<file path="config.mk">
export PLATFORM = asap7
export DESIGN_NAME = simd_alu_issuer
export DESIGN_NICKNAME = d
export VERILOG_FILES = /design/src/rtl/simd_alu_issuer_pkg.sv /design/src/rtl/simd_alu_rsp_fifo.sv /design/src/rtl/simd_alu_issuer.sv
export SDC_FILE = /design/constraint.sdc
export NUM_CORES = 2
export LEC_CHECK = 0
export BUFFER_PORTS_ARGS = -buffer_cell BUFx2_ASAP7_75t_R
export CORE_AREA = 1 1 57.3 57.5
export CORNER = BC
export DETAILED_ROUTE_END_ITERATION = 7
export DIE_AREA = 0 0 58.3 58.5
export SLEW_MARGIN = 15
export SYNTH_ARGS = -nofsm -noshare
export SYNTH_HDL_FRONTEND = slang
export SYNTH_HIERARCHICAL = 1
export SYNTH_MINIMUM_KEEP_SIZE = 0
export SYNTH_SLANG_ARGS = --single-unit
</file>
<file path="constraint.sdc">
# times in ps, capacitances in fF
create_clock -name clk -period 450 [get_ports clk]
set_input_delay 45 -clock clk [delete_from_list [all_inputs] [get_ports clk]]
set_output_delay 45 -clock clk [all_outputs]
set_load 5 [all_outputs]
</file>
<file path="src/rtl/simd_alu_issuer_pkg.sv">
// Shared opcode encodings, FSM states and opcode helpers
// for the SIMD ALU issuer and the ALU it drives.
package simd_alu_issuer_pkg;

   localparam int SIMD_OPC_WIDTH = 5;

   localparam logic [4:0] ADD8    = 5'h00;
   localparam logic [4:0] ADD16   = 5'h01;
   localparam logic [4:0] ADD32   = 5'h02;
   localparam logic [4:0] ADD64   = 5'h03;
   localparam logic [4:0] SUB8    = 5'h04;
   localparam logic [4:0] SUB16   = 5'h05;
   localparam logic [4:0] SUB32   = 5'h06;
   localparam logic [4:0] SUB64   = 5'h07;
   localparam logic [4:0] S_ADD8  = 5'h08;
   localparam logic [4:0] S_ADD16 = 5'h09;
   localparam logic [4:0] S_ADD32 = 5'h0A;
   localparam logic [4:0] S_ADD64 = 5'h0B;
   localparam logic [4:0] S_SUB8  = 5'h0C;
   localparam logic [4:0] S_SUB16 = 5'h0D;
   localparam logic [4:0] S_SUB32 = 5'h0E;
   localparam logic [4:0] S_SUB64 = 5'h0F;

   typedef enum logic [1:0] {
      LANE_8,
      LANE_16,
      LANE_32,
      LANE_64
   } lane_e;

   typedef enum logic [1:0] {
      ST_IDLE,
      ST_DRIVE,
      ST_CAPTURE,
      ST_PUSH_ERR
   } state_e;

   function automatic logic is_legal_opcode(
      input logic [SIMD_OPC_WIDTH-1:0] opc
   );
      case (opc)
         ADD8, ADD16, ADD32, ADD64,
         SUB8, SUB16, SUB32, SUB64,
         S_ADD8, S_ADD16, S_ADD32, S_ADD64,
         S_SUB8, S_SUB16, S_SUB32, S_SUB64:
            return 1'b1;
         default:
            return 1'b0;
      endcase
   endfunction

endpackage

</file>
<file path="src/rtl/simd_alu_rsp_fifo.sv">
// Show-ahead response FIFO; output reads as zero while empty
// so downstream sees clean rsp_* fields.
module simd_alu_rsp_fifo #(
   parameter int WIDTH = 8,
   parameter int DEPTH = 4
) (
   input  logic                     clk,
   input  logic                     rst_n,
   input  logic                     push_i,
   input  logic [WIDTH-1:0]         wdata_i,
   input  logic                     pop_i,
   output logic [WIDTH-1:0]         rdata_o,
   output logic                     valid_o,
   output logic [$clog2(DEPTH):0]   count_o
);

   localparam int AW = $clog2(DEPTH);
   localparam logic [AW:0] FULL = (AW+1)'(DEPTH);

   logic [AW-1:0]    wr_q, rd_q;
   logic [AW:0]      cnt_q;
   logic [WIDTH-1:0] mem_q [DEPTH];
   logic             do_push, do_pop;

   assign do_pop  = pop_i && (cnt_q != '0);
   assign do_push = push_i && ((cnt_q != FULL) || do_pop);

   always_ff @(posedge clk or negedge rst_n) begin
      if (!rst_n) begin
         wr_q  <= '0;
         rd_q  <= '0;
         cnt_q <= '0;
      end else begin
         if (do_push) wr_q <= wr_q + AW'(1);
         if (do_pop)  rd_q <= rd_q + AW'(1);
         unique case ({do_push, do_pop})
            2'b10:   cnt_q <= cnt_q + (AW+1)'(1);
            2'b01:   cnt_q <= cnt_q - (AW+1)'(1);
            default: cnt_q <= cnt_q;
         endcase
      end
   end

   always_ff @(posedge clk) begin
      if (do_push) mem_q[wr_q] <= wdata_i;
   end

   assign valid_o = (cnt_q != '0);
   assign rdata_o = valid_o ? mem_q[rd_q] : '0;
   assign count_o = cnt_q;

endmodule

</file>
<file path="src/rtl/simd_alu_issuer.sv">
// Issues one tagged op at a time to the SIMD ALU, holds operands
// for the ALU latency, and queues tagged results for the consumer.
module simd_alu_issuer
   import simd_alu_issuer_pkg::*;
#(
   parameter int DATA_WIDTH  = 256,
   parameter int OPC_WIDTH   = 5,
   parameter int TAG_WIDTH   = 4,
   parameter int ALU_LATENCY = 1,
   parameter int RSP_DEPTH   = 4,
   parameter logic [OPC_WIDTH-1:0] IDLE_OPC = '1
) (
   input  logic                    clk,
   input  logic                    rst_n,
   input  logic                    req_valid,
   output logic                    req_ready,
   input  logic [OPC_WIDTH-1:0]    req_opcode,
   input  logic [DATA_WIDTH-1:0]   req_a,
   input  logic [DATA_WIDTH-1:0]   req_b,
   input  logic [TAG_WIDTH-1:0]    req_tag,
   output logic [DATA_WIDTH-1:0]   alu_a,
   output logic [DATA_WIDTH-1:0]   alu_b,
   output logic [OPC_WIDTH-1:0]    alu_opcode,
   input  logic [DATA_WIDTH-1:0]   alu_out,
   input  logic [DATA_WIDTH/8-1:0] alu_ovf,
   input  logic [DATA_WIDTH/8-1:0] alu_udf,
   output logic                    rsp_valid,
   input  logic                    rsp_ready,
   output logic [DATA_WIDTH-1:0]   rsp_data,
   output logic [DATA_WIDTH/8-1:0] rsp_ovf,
   output logic [DATA_WIDTH/8-1:0] rsp_udf,
   output logic [TAG_WIDTH-1:0]    rsp_tag,
   output logic                    rsp_err,
   output logic                    busy
);

   localparam int FW = DATA_WIDTH/8;
   localparam int EW = DATA_WIDTH + 2*FW + TAG_WIDTH + 1;
   localparam int CW = $clog2(RSP_DEPTH) + 1;
   localparam int LW = (ALU_LATENCY > 1) ? $clog2(ALU_LATENCY) : 1;

   state_e                state_q, state_d;
   logic [LW-1:0]         cnt_q, cnt_d;
   logic                  live_q;
   logic [DATA_WIDTH-1:0] a_q, b_q;
   logic [OPC_WIDTH-1:0]  opc_q;
   logic [TAG_WIDTH-1:0]  tag_q;

   logic          accept, legal, push;
   logic [EW-1:0] push_word, head_word;
   logic [CW-1:0] fifo_cnt;

   assign legal  = is_legal_opcode(req_opcode);
   assign accept = req_valid && req_ready;

   // live_q keeps the request side closed until the first edge after reset
   assign req_ready = (state_q == ST_IDLE) && live_q
                   && (fifo_cnt < CW'(RSP_DEPTH));

   always_comb begin
      state_d = state_q;
      cnt_d   = cnt_q;
      push    = 1'b0;
      unique case (state_q)
         ST_IDLE: begin
            if (accept) begin
               state_d = legal ? ST_DRIVE : ST_PUSH_ERR;
               cnt_d   = LW'(ALU_LATENCY - 1);
            end
         end
         ST_DRIVE: begin
            if (cnt_q == '0) state_d = ST_CAPTURE;
            else             cnt_d   = cnt_q - LW'(1);
         end
         ST_CAPTURE: begin
            push    = 1'b1;
            state_d = ST_IDLE;
         end
         ST_PUSH_ERR: begin
            push    = 1'b1;
            state_d = ST_IDLE;
         end
         default: state_d = ST_IDLE;
      endcase
   end

   always_ff @(posedge clk or negedge rst_n) begin
      if (!rst_n) begin
         state_q <= ST_IDLE;
         cnt_q   <= '0;
         live_q  <= 1'b0;
         a_q     <= '0;
         b_q     <= '0;
         opc_q   <= '0;
         tag_q   <= '0;
      end else begin
         state_q <= state_d;
         cnt_q   <= cnt_d;
         live_q  <= 1'b1;
         if (accept) tag_q <= req_tag;
         if (accept && legal) begin
            a_q   <= req_a;
            b_q   <= req_b;
            opc_q <= req_opcode;
         end
      end
   end

   assign alu_a      = a_q;
   assign alu_b      = b_q;
   assign alu_opcode = ((state_q == ST_DRIVE) || (state_q == ST_CAPTURE))
                     ? opc_q : IDLE_OPC;
   assign busy       = (state_q != ST_IDLE);

   assign push_word = (state_q == ST_PUSH_ERR)
                    ? {{(DATA_WIDTH + 2*FW){1'b0}}, tag_q, 1'b1}
                    : {alu_out, alu_ovf, alu_udf, tag_q, 1'b0};

   simd_alu_rsp_fifo #(
      .WIDTH (EW),
      .DEPTH (RSP_DEPTH)
   ) u_rsp_fifo (
      .clk     (clk),
      .rst_n   (rst_n),
      .push_i  (push),
      .wdata_i (push_word),
      .pop_i   (rsp_valid && rsp_ready),
      .rdata_o (head_word),
      .valid_o (rsp_valid),
      .count_o (fifo_cnt)
   );

   assign {rsp_data, rsp_ovf, rsp_udf, rsp_tag, rsp_err} = head_word;

endmodule
</file>
Word level (Yosys, flattened, before mapping)
Memories as Yosys holds them, arrays and structs flattened. Index checks and enable logic that the tools add are counted.

Bits in registers: 532. Latch bits: 0. Bits in writable memories: 1300. Memory bits (read-only): 0. Bits of input ports: 845. Output and inout bits: 845. Logic and storage cells: 57. Memories kept: 1.

Memory list: u_rsp_fifo.mem_q (words 4, bits a word 325, rd ports 1, clocked after memory_dff 0, write ports 1, line simd_alu_rsp_fifo.sv:22) `logic [WIDTH-1:0] mem_q [DEPTH];`.

$add $sub $neg: 5. $mul: 0. Div/mod/pow operators: 0. Order comparisons: 1. Equality and inequality tests: 8. Shift operators: 0. Multiplexer cells: 15. Bitwise gates (word level): 0. Reduce and logical (&&, ||, !) cells: 17.

Operators by type and width (number): $mux W325 (2); $logic_and A1 B1 Y1 (7); $eq A2 B2 Y1 const B (3); $mux W1 (6); $mux W2 (3); $pmux W2 S3 (1); $pmux W3 S2 (1); $reduce_bool A2 Y1 (3); $mux W5 (1); $add A2 B1 Y2 const B (2); $eq A2 B1 Y1 const B (2); $ne A2 B2 Y1 const B (2); $reduce_and A2 Y1 (2); $add A3 B1 Y3 const B (1); $lt A3 B3 Y1 const B (1); $ne A3 B3 Y1 const B (1); $reduce_bool A3 Y1 (1); $sub A3 B1 Y3 const B (1); $logic_not A2 Y1 (1); $logic_or A1 B1 Y1 (2); $pmux W1 S2 (1); $reduce_or A2 Y1 (1); $sub A1 B1 Y1 const B (1).

Logic depth before layout (Yosys ltp)
Word-level depth: 7. Gate-level depth with buffers: 15. Mapped depth without buffers: 7.

Modules after synthesis
Netlist, hierarchy kept.

Modules (own cells, without submodules): simd_alu_rsp_fifo (times used 1, cells an instance 6810, area each 870.382 sq um, seq. area each 381.734 sq um); simd_alu_issuer (times used 1, cells an instance 2747, area each 390.890 sq um, seq. area each 198.638 sq um).

Least setup slack after synthesis
No wires, ideal clock.

Kind: flip-flop to flip-flop. Start point: register u_rsp_fifo.cnt_q[0], in the netlist u_rsp_fifo/count_o[0]. End point: memory u_rsp_fifo/mem_q[3][219] (netlist name). Setup time: 15.0 ps. Arrival time: 317.2 ps. Data required time: 435.0 ps. Setup slack: 117.8 ps. Cell stages (with the launch flop): 15. Path buffers: 7. Period minus slack after synthesis: 332.2 ps. Cell sequence: DFFASRHQNx1 INVx1 OR3x1 BUFx2 BUFx2 AND2x2 BUFx6f OR2x6 OA211x2 BUFx3 BUFx12f BUFx12f BUFx6f NOR2x1 AO21x2.

Word-level cells in the longest chain between the ends: 7. Elaborated cells on any way between the ends: 8. Those cells by class: 1 x eq/ne; 2 x mux; 5 x reduce/logical.

RTL lines: start, declared (line simd_alu_rsp_fifo.sv:21) `logic [AW:0] cnt_q;`; start signal, assigned (line simd_alu_rsp_fifo.sv:37) `2'b10: cnt_q <= cnt_q + (AW+1)'(1);`; start signal, assigned (line simd_alu_rsp_fifo.sv:38) `2'b01: cnt_q <= cnt_q - (AW+1)'(1);`; start signal, assigned (line simd_alu_rsp_fifo.sv:39) `default: cnt_q <= cnt_q;`; $reduce_bool A3 Y1 (*) (line simd_alu_rsp_fifo.sv:48) `assign valid_o = (cnt_q != '0);`; named net rsp_valid (line simd_alu_issuer.sv:27) `output logic rsp_valid,`; $logic_and A1 B1 Y1 (line simd_alu_issuer.sv:127) `.pop_i (rsp_valid && rsp_ready),`; $logic_and A1 B1 Y1 (*) (line simd_alu_rsp_fifo.sv:25) `assign do_pop = pop_i && (cnt_q != '0);`; $logic_or A1 B1 Y1 (*) (line simd_alu_rsp_fifo.sv:26) `assign do_push = push_i && ((cnt_q != FULL) || do_pop);`; $logic_and A1 B1 Y1 (*) (line simd_alu_rsp_fifo.sv:26); $mux W1 (*) (line simd_alu_rsp_fifo.sv:45) `if (do_push) mem_q[wr_q] <= wdata_i;`; $mux W1 (implied by the code) (*) (line simd_alu_rsp_fifo.sv:45); end, declared (line simd_alu_rsp_fifo.sv:22).

The timed path passes the listed nets; every way through them passes the cells marked *.

Worst setup path after layout
Start point: register state_q[0]. End point: output port busy.

Word-level cells in the longest chain between the ends: 1.

RTL lines: start, declared (line simd_alu_issuer.sv:42) `state_e state_q, state_d;`; start signal, assigned (line simd_alu_issuer.sv:97) `state_q <= state_d;`; $reduce_bool A2 Y1 (line simd_alu_issuer.sv:113) `assign busy = (state_q != ST_IDLE);`; end, declared (line simd_alu_issuer.sv:34) `output logic busy`.

No other way between the ends.

==> flow_results.xml <==
<?xml version="1.0" encoding="UTF-8"?>
<metrics>
  <group name="status">
    <metric name="run_status" unit="">finished clean</metric>
  </group>
  <group name="die">
    <metric name="ios" unit="">1690</metric>
    <metric name="fp.coreArea" unit="µm²">3160</metric>
    <metric name="die_height" unit="µm">58.5</metric>
    <metric name="chipWidth" unit="µm">58.3</metric>
    <metric name="initial_utilization" unit="%">39.9</metric>
    <metric name="row_count" unit="">208</metric>
    <metric name="die_area" unit="µm²">3410</metric>
  </group>
  <group name="synthesis">
    <metric name="syn_area_per_cell" unit="µm²">0.132</metric>
    <metric name="synth_seq_cells" unit="">1831</metric>
    <metric name="synth_comb_area_leader" unit="">compound AO/OA/AOI/OAI gates</metric>
    <metric name="synth_top_flop_cell" unit="">DFFHQNx1_ASAP7_75t_R</metric>
    <metric name="synth_cell_types" unit="">31</metric>
    <metric name="top_cell_type_by_total_area_after_synthesis" unit="">DFFHQNx1_ASAP7_75t_R</metric>
    <metric name="syn_inst" unit="">9557</metric>
    <metric name="synth-async-reset-ratio" unit="%">29.0</metric>
    <metric name="syn-cell-area" unit="µm²">1260</metric>
    <metric name="ys_seq_area_share" unit="%">46.0</metric>
    <metric name="synth_area_leaders" unit="">DFFHQNx1_ASAP7_75t_R (30%), DFFASRHQNx1_ASAP7_75t_R (16%), AO21x1_ASAP7_75t_R (7.9%)</metric>
    <metric name="complex_gate_fraction_of_the_synthesized_area" unit="%">25.2</metric>
    <metric name="synthDominantCellAreaShare" unit="%">30.1</metric>
    <metric name="yosys.area_share.xor_xnor" unit="%">0.0890</metric>
    <metric name="synth.cells.most_frequent" unit="">DFFHQNx1_ASAP7_75t_R (1300), INVx1_ASAP7_75t_R (1184), AO21x1_ASAP7_75t_R (1140)</metric>
    <metric name="synth-warning-count" unit="">33</metric>
    <metric name="synthSimpleGateAreaFrac" unit="%">18.5</metric>
    <metric name="top_count_cell_post_synth" unit="">DFFHQNx1_ASAP7_75t_R</metric>
    <metric name="synth_adder_area_share" unit="%">0</metric>
  </group>
  <group name="power">
    <metric name="netSwitchingFraction" unit="%">36.8</metric>
    <metric name="cell_internal_pwr" unit="mW">24.0</metric>
    <metric name="combinationalPowerShare" unit="%">49.0</metric>
    <metric name="seq_power_share" unit="%">34.8</metric>
    <metric name="total_leakage_power" unit="nW">962</metric>
    <metric name="power_density" unit="nW/µm²">22800</metric>
    <metric name="p_sw" unit="mW">14.0</metric>
    <metric name="ir_worst_vdd" unit="mV">8.38</metric>
    <metric name="pwr-share-clk" unit="%">16.1</metric>
  </group>
  <group name="place">
    <metric name="gp_congestion" unit="">0.657</metric>
    <metric name="dpl_cell_area" unit="µm²">1380</metric>
    <metric name="port_buffers" unit="">1689</metric>
    <metric name="placedCellCount" unit="">11700</metric>
    <metric name="detailedPlacementHpwl" unit="µm">30600</metric>
  </group>
  <group name="sta">
    <metric name="max-slew-margin-rel" unit="%">13.4</metric>
    <metric name="finalSetupViolCount" unit="">0</metric>
    <metric name="rsz_0062_raised_after_global_routing" unit="">no</metric>
    <metric name="total_negative_setup_slack" unit="ps">0</metric>
    <metric name="post-route-period-util" unit="%">97.1</metric>
    <metric name="max_freq" unit="MHz">2290</metric>
    <metric name="final.min_clock_period" unit="ps">437</metric>
    <metric name="timing.final.hold_violations" unit="">0</metric>
    <metric name="worstMarginPinSlew" unit="ps">277</metric>
    <metric name="clock_skew" unit="ps">11.8</metric>
    <metric name="final_max_slew_viol_count" unit="">0</metric>
  </group>
  <group name="global_routing">
    <metric name="routing_layer_with_the_top_usage_in_global_route" unit="">M2</metric>
    <metric name="globalRouteOverflowTotal" unit="">0</metric>
    <metric name="grt_util_m2" unit="%">32.8</metric>
    <metric name="grt_pass1_vias" unit="">95500</metric>
    <metric name="global_route.usage.m4" unit="%">9.48</metric>
    <metric name="grt_pass1_wl" unit="µm">61400</metric>
    <metric name="largest_net_degree_at_the_start_of_global_routing" unit="">132</metric>
    <metric name="groute.usage.overall" unit="%">14.7</metric>
    <metric name="gr-usage-m3" unit="%">26.8</metric>
  </group>
  <group name="hold_path">
    <metric name="hold_class" unit="">in2reg</metric>
  </group>
  <group name="detailed_routing">
    <metric name="detailroute.via_count" unit="">112000</metric>
    <metric name="dr.first_iter.drc_count" unit="">3046</metric>
    <metric name="ant_nets" unit="">0</metric>
    <metric name="drc" unit="">0</metric>
    <metric name="drt_pre_antenna_iters" unit="">5</metric>
    <metric name="avgViaCountPerCell" unit="">7.45</metric>
    <metric name="postRouteWirelength" unit="µm">44200</metric>
    <metric name="wire_per_inst" unit="µm">2.95</metric>
  </group>
  <group name="critical_path">
    <metric name="worstPathMaxFanout" unit="">114</metric>
    <metric name="crit_path_cell_trace" unit="">AND2x4, INVx8, BUFx6f, BUFx2</metric>
    <metric name="crit_end_element" unit="">output pin</metric>
    <metric name="critical_path_class" unit="">reg2out</metric>
    <metric name="cp_data_arrival_time" unit="ps">392</metric>
    <metric name="cp_slowest_stage_delay" unit="ps">56</metric>
    <metric name="bufs_and_invs_on_worst_path" unit="">3</metric>
    <metric name="worst_path_max_delay_cell" unit="">DFFASRHQNx1_ASAP7_75t_R</metric>
    <metric name="reg2reg_slack" unit="ps">68</metric>
    <metric name="cp-start-kind" unit="">flop</metric>
    <metric name="category_of_cells_accounting_for_the_largest_share_of_critical_path_delay" unit="">buffers and inverters</metric>
    <metric name="timing.critical_path.required" unit="ps">405</metric>
  </group>
  <group name="clocking">
    <metric name="clock-sinks" unit="">1831</metric>
    <metric name="clock_path_buffers" unit="">4</metric>
    <metric name="cts-htree-levels" unit="">3</metric>
    <metric name="cts.root.buffer_cell" unit="">BUFx16f_ASAP7_75t_R</metric>
    <metric name="skew_pair_late_insertion_delay" unit="ps">103</metric>
    <metric name="cts_tree" unit="">built</metric>
    <metric name="worst_setup_hold_path_clk_slew" unit="ps">15</metric>
    <metric name="cts-buffers-inserted" unit="">102</metric>
  </group>
  <group name="layout">
    <metric name="layout.nets" unit="">15100</metric>
    <metric name="area_growth" unit="%">31.8</metric>
    <metric name="layout.cell_area.non_filler" unit="µm²">1660</metric>
    <metric name="number_of_diodes" unit="">0</metric>
    <metric name="final_cell_count_no_fill" unit="">15000</metric>
    <metric name="layout-drive-gt1-share" unit="%">50.0</metric>
  </group>
  <group name="job">
    <metric name="max-cap-violations" unit="">0</metric>
  </group>
</metrics>
-- through the flow --
stage               power (mW)  util [%]  setup slack, ps  hold slack (ps)
floorplan                 27.0         -              118             28.1
global placement          30.3      43.6             90.2             42.1
detailed placement        30.4      43.6             91.2             42.1
CTS                       37.7      51.0             3.39            -37.4
global route              39.0      52.6             2.39            -1.07
finish                    38.0      52.6             13.2             2.45
-- metal layers --
layer / wire length (µm) / share of wire, %
M2: 15100 / 34
M3: 19400 / 44
M4: 7810 / 18
M5: 1750 / 3.9
M6: 114 / 0.26
M7: 0 / 0
-- final cells by class --
type / instances / area [µm²]
clock buffer: 153 / 56.1
clock inverter: 30 / 3.15
fill: 15400 / 1500
inverter: 1185 / 52.0
multi-input combinational: 5637 / 553
sequential: 1831 / 580
tap: 626 / 18.3
tie: 532 / 23.3
timing repair buffer: 4994 / 376
-- kinds of logic after synthesis --
kind of cell | count (synthesis)
buffers and inverters | 2087
xor gates and xnor gates | 7
and+or+nand+nor | 2498
other | 2
DFF | 1831
AOI/OAI and AO/OA | 3132
-- layout by cell type, fill, tap and decap left out, drive strengths merged --
cell          n
BUF        5147
AO21       1304
DFFHQN     1300
INV        1213
NOR2        977
OA21        845
NAND2       658
OA211       654
TIEHI       532
DFFASRHQN   531
OR5         517
AOI21       325
AND2        325
XNOR2         6
AND4          6
AND3          6
OR3           5
OR2           4
OAI21         2
CKINVDC       2
XOR2          1
OAI22         1
AO32          1
-- power groups by stage --
stage               logic (mW)  registers, mW  clock network [mW]
finish                    18.6           13.2                6.13
global route              19.3           13.4                6.31
CTS                       18.3           13.2                6.14
detailed placement        17.0           13.4                   0
global placement          16.9           13.4                   0
floorplan                 13.8           13.2                   0
-- flip-flops by register name, indices dropped and copies added (netlist names) --
signal              count
alu_a                 256
alu_b                 256
live_q                  1
opc_q                   5
state_q                 2
tag_q                   4
u_rsp_fifo/count_o      3
u_rsp_fifo/mem_q     1300
u_rsp_fifo/rd_q         2
u_rsp_fifo/wr_q         2
-- worst paths after layout --
check,start,end,cells past startpoint
setup reg to reg,u_rsp_fifo/count_o[0]$_DFFE_PN0P_,u_rsp_fifo/mem_q[1][252]$_DFFE_PP_,9
setup / recovery,state_q[0]$_DFFE_PN0P_,busy,4
max in group asynchronous,rst_n,alu_a[76]$_DFFE_PN0P_,7
hold / removal,req_a[214],alu_a[214]$_DFFE_PN0P_,4
min in group asynchronous,rst_n,live_q$_DFF_PN0_,6
hold reg to reg,opc_q[4]$_DFFE_PN0P_,opc_q[4]$_DFFE_PN0P_,1
-- worst register-to-register path, stage by stage (launching register included) --
cell	delay [ps]
DFFASRHQNx1_ASAP7_75t_R	58
INVx1_ASAP7_75t_R	20
OR3x4_ASAP7_75t_R	37
AND2x2_ASAP7_75t_R	25
OR2x6_ASAP7_75t_R	24
OA211x2_ASAP7_75t_R	53
BUFx6f_ASAP7_75t_R	37
AOI21x1_ASAP7_75t_R	92
AO21x1_ASAP7_75t_R	15
BUFx2_ASAP7_75t_R	13
-- what timing repair did --
action | in CTS | in global routing
hold endpoints to repair | 1855 | 405
endpoints found under the setup margin | 59 | 138
cloned | 1 | 0
hold buffers | 2387 | 664
pin swaps | 0 | 1
setup buffers | 1 | 2
Power figures use the tool's default switching activity.
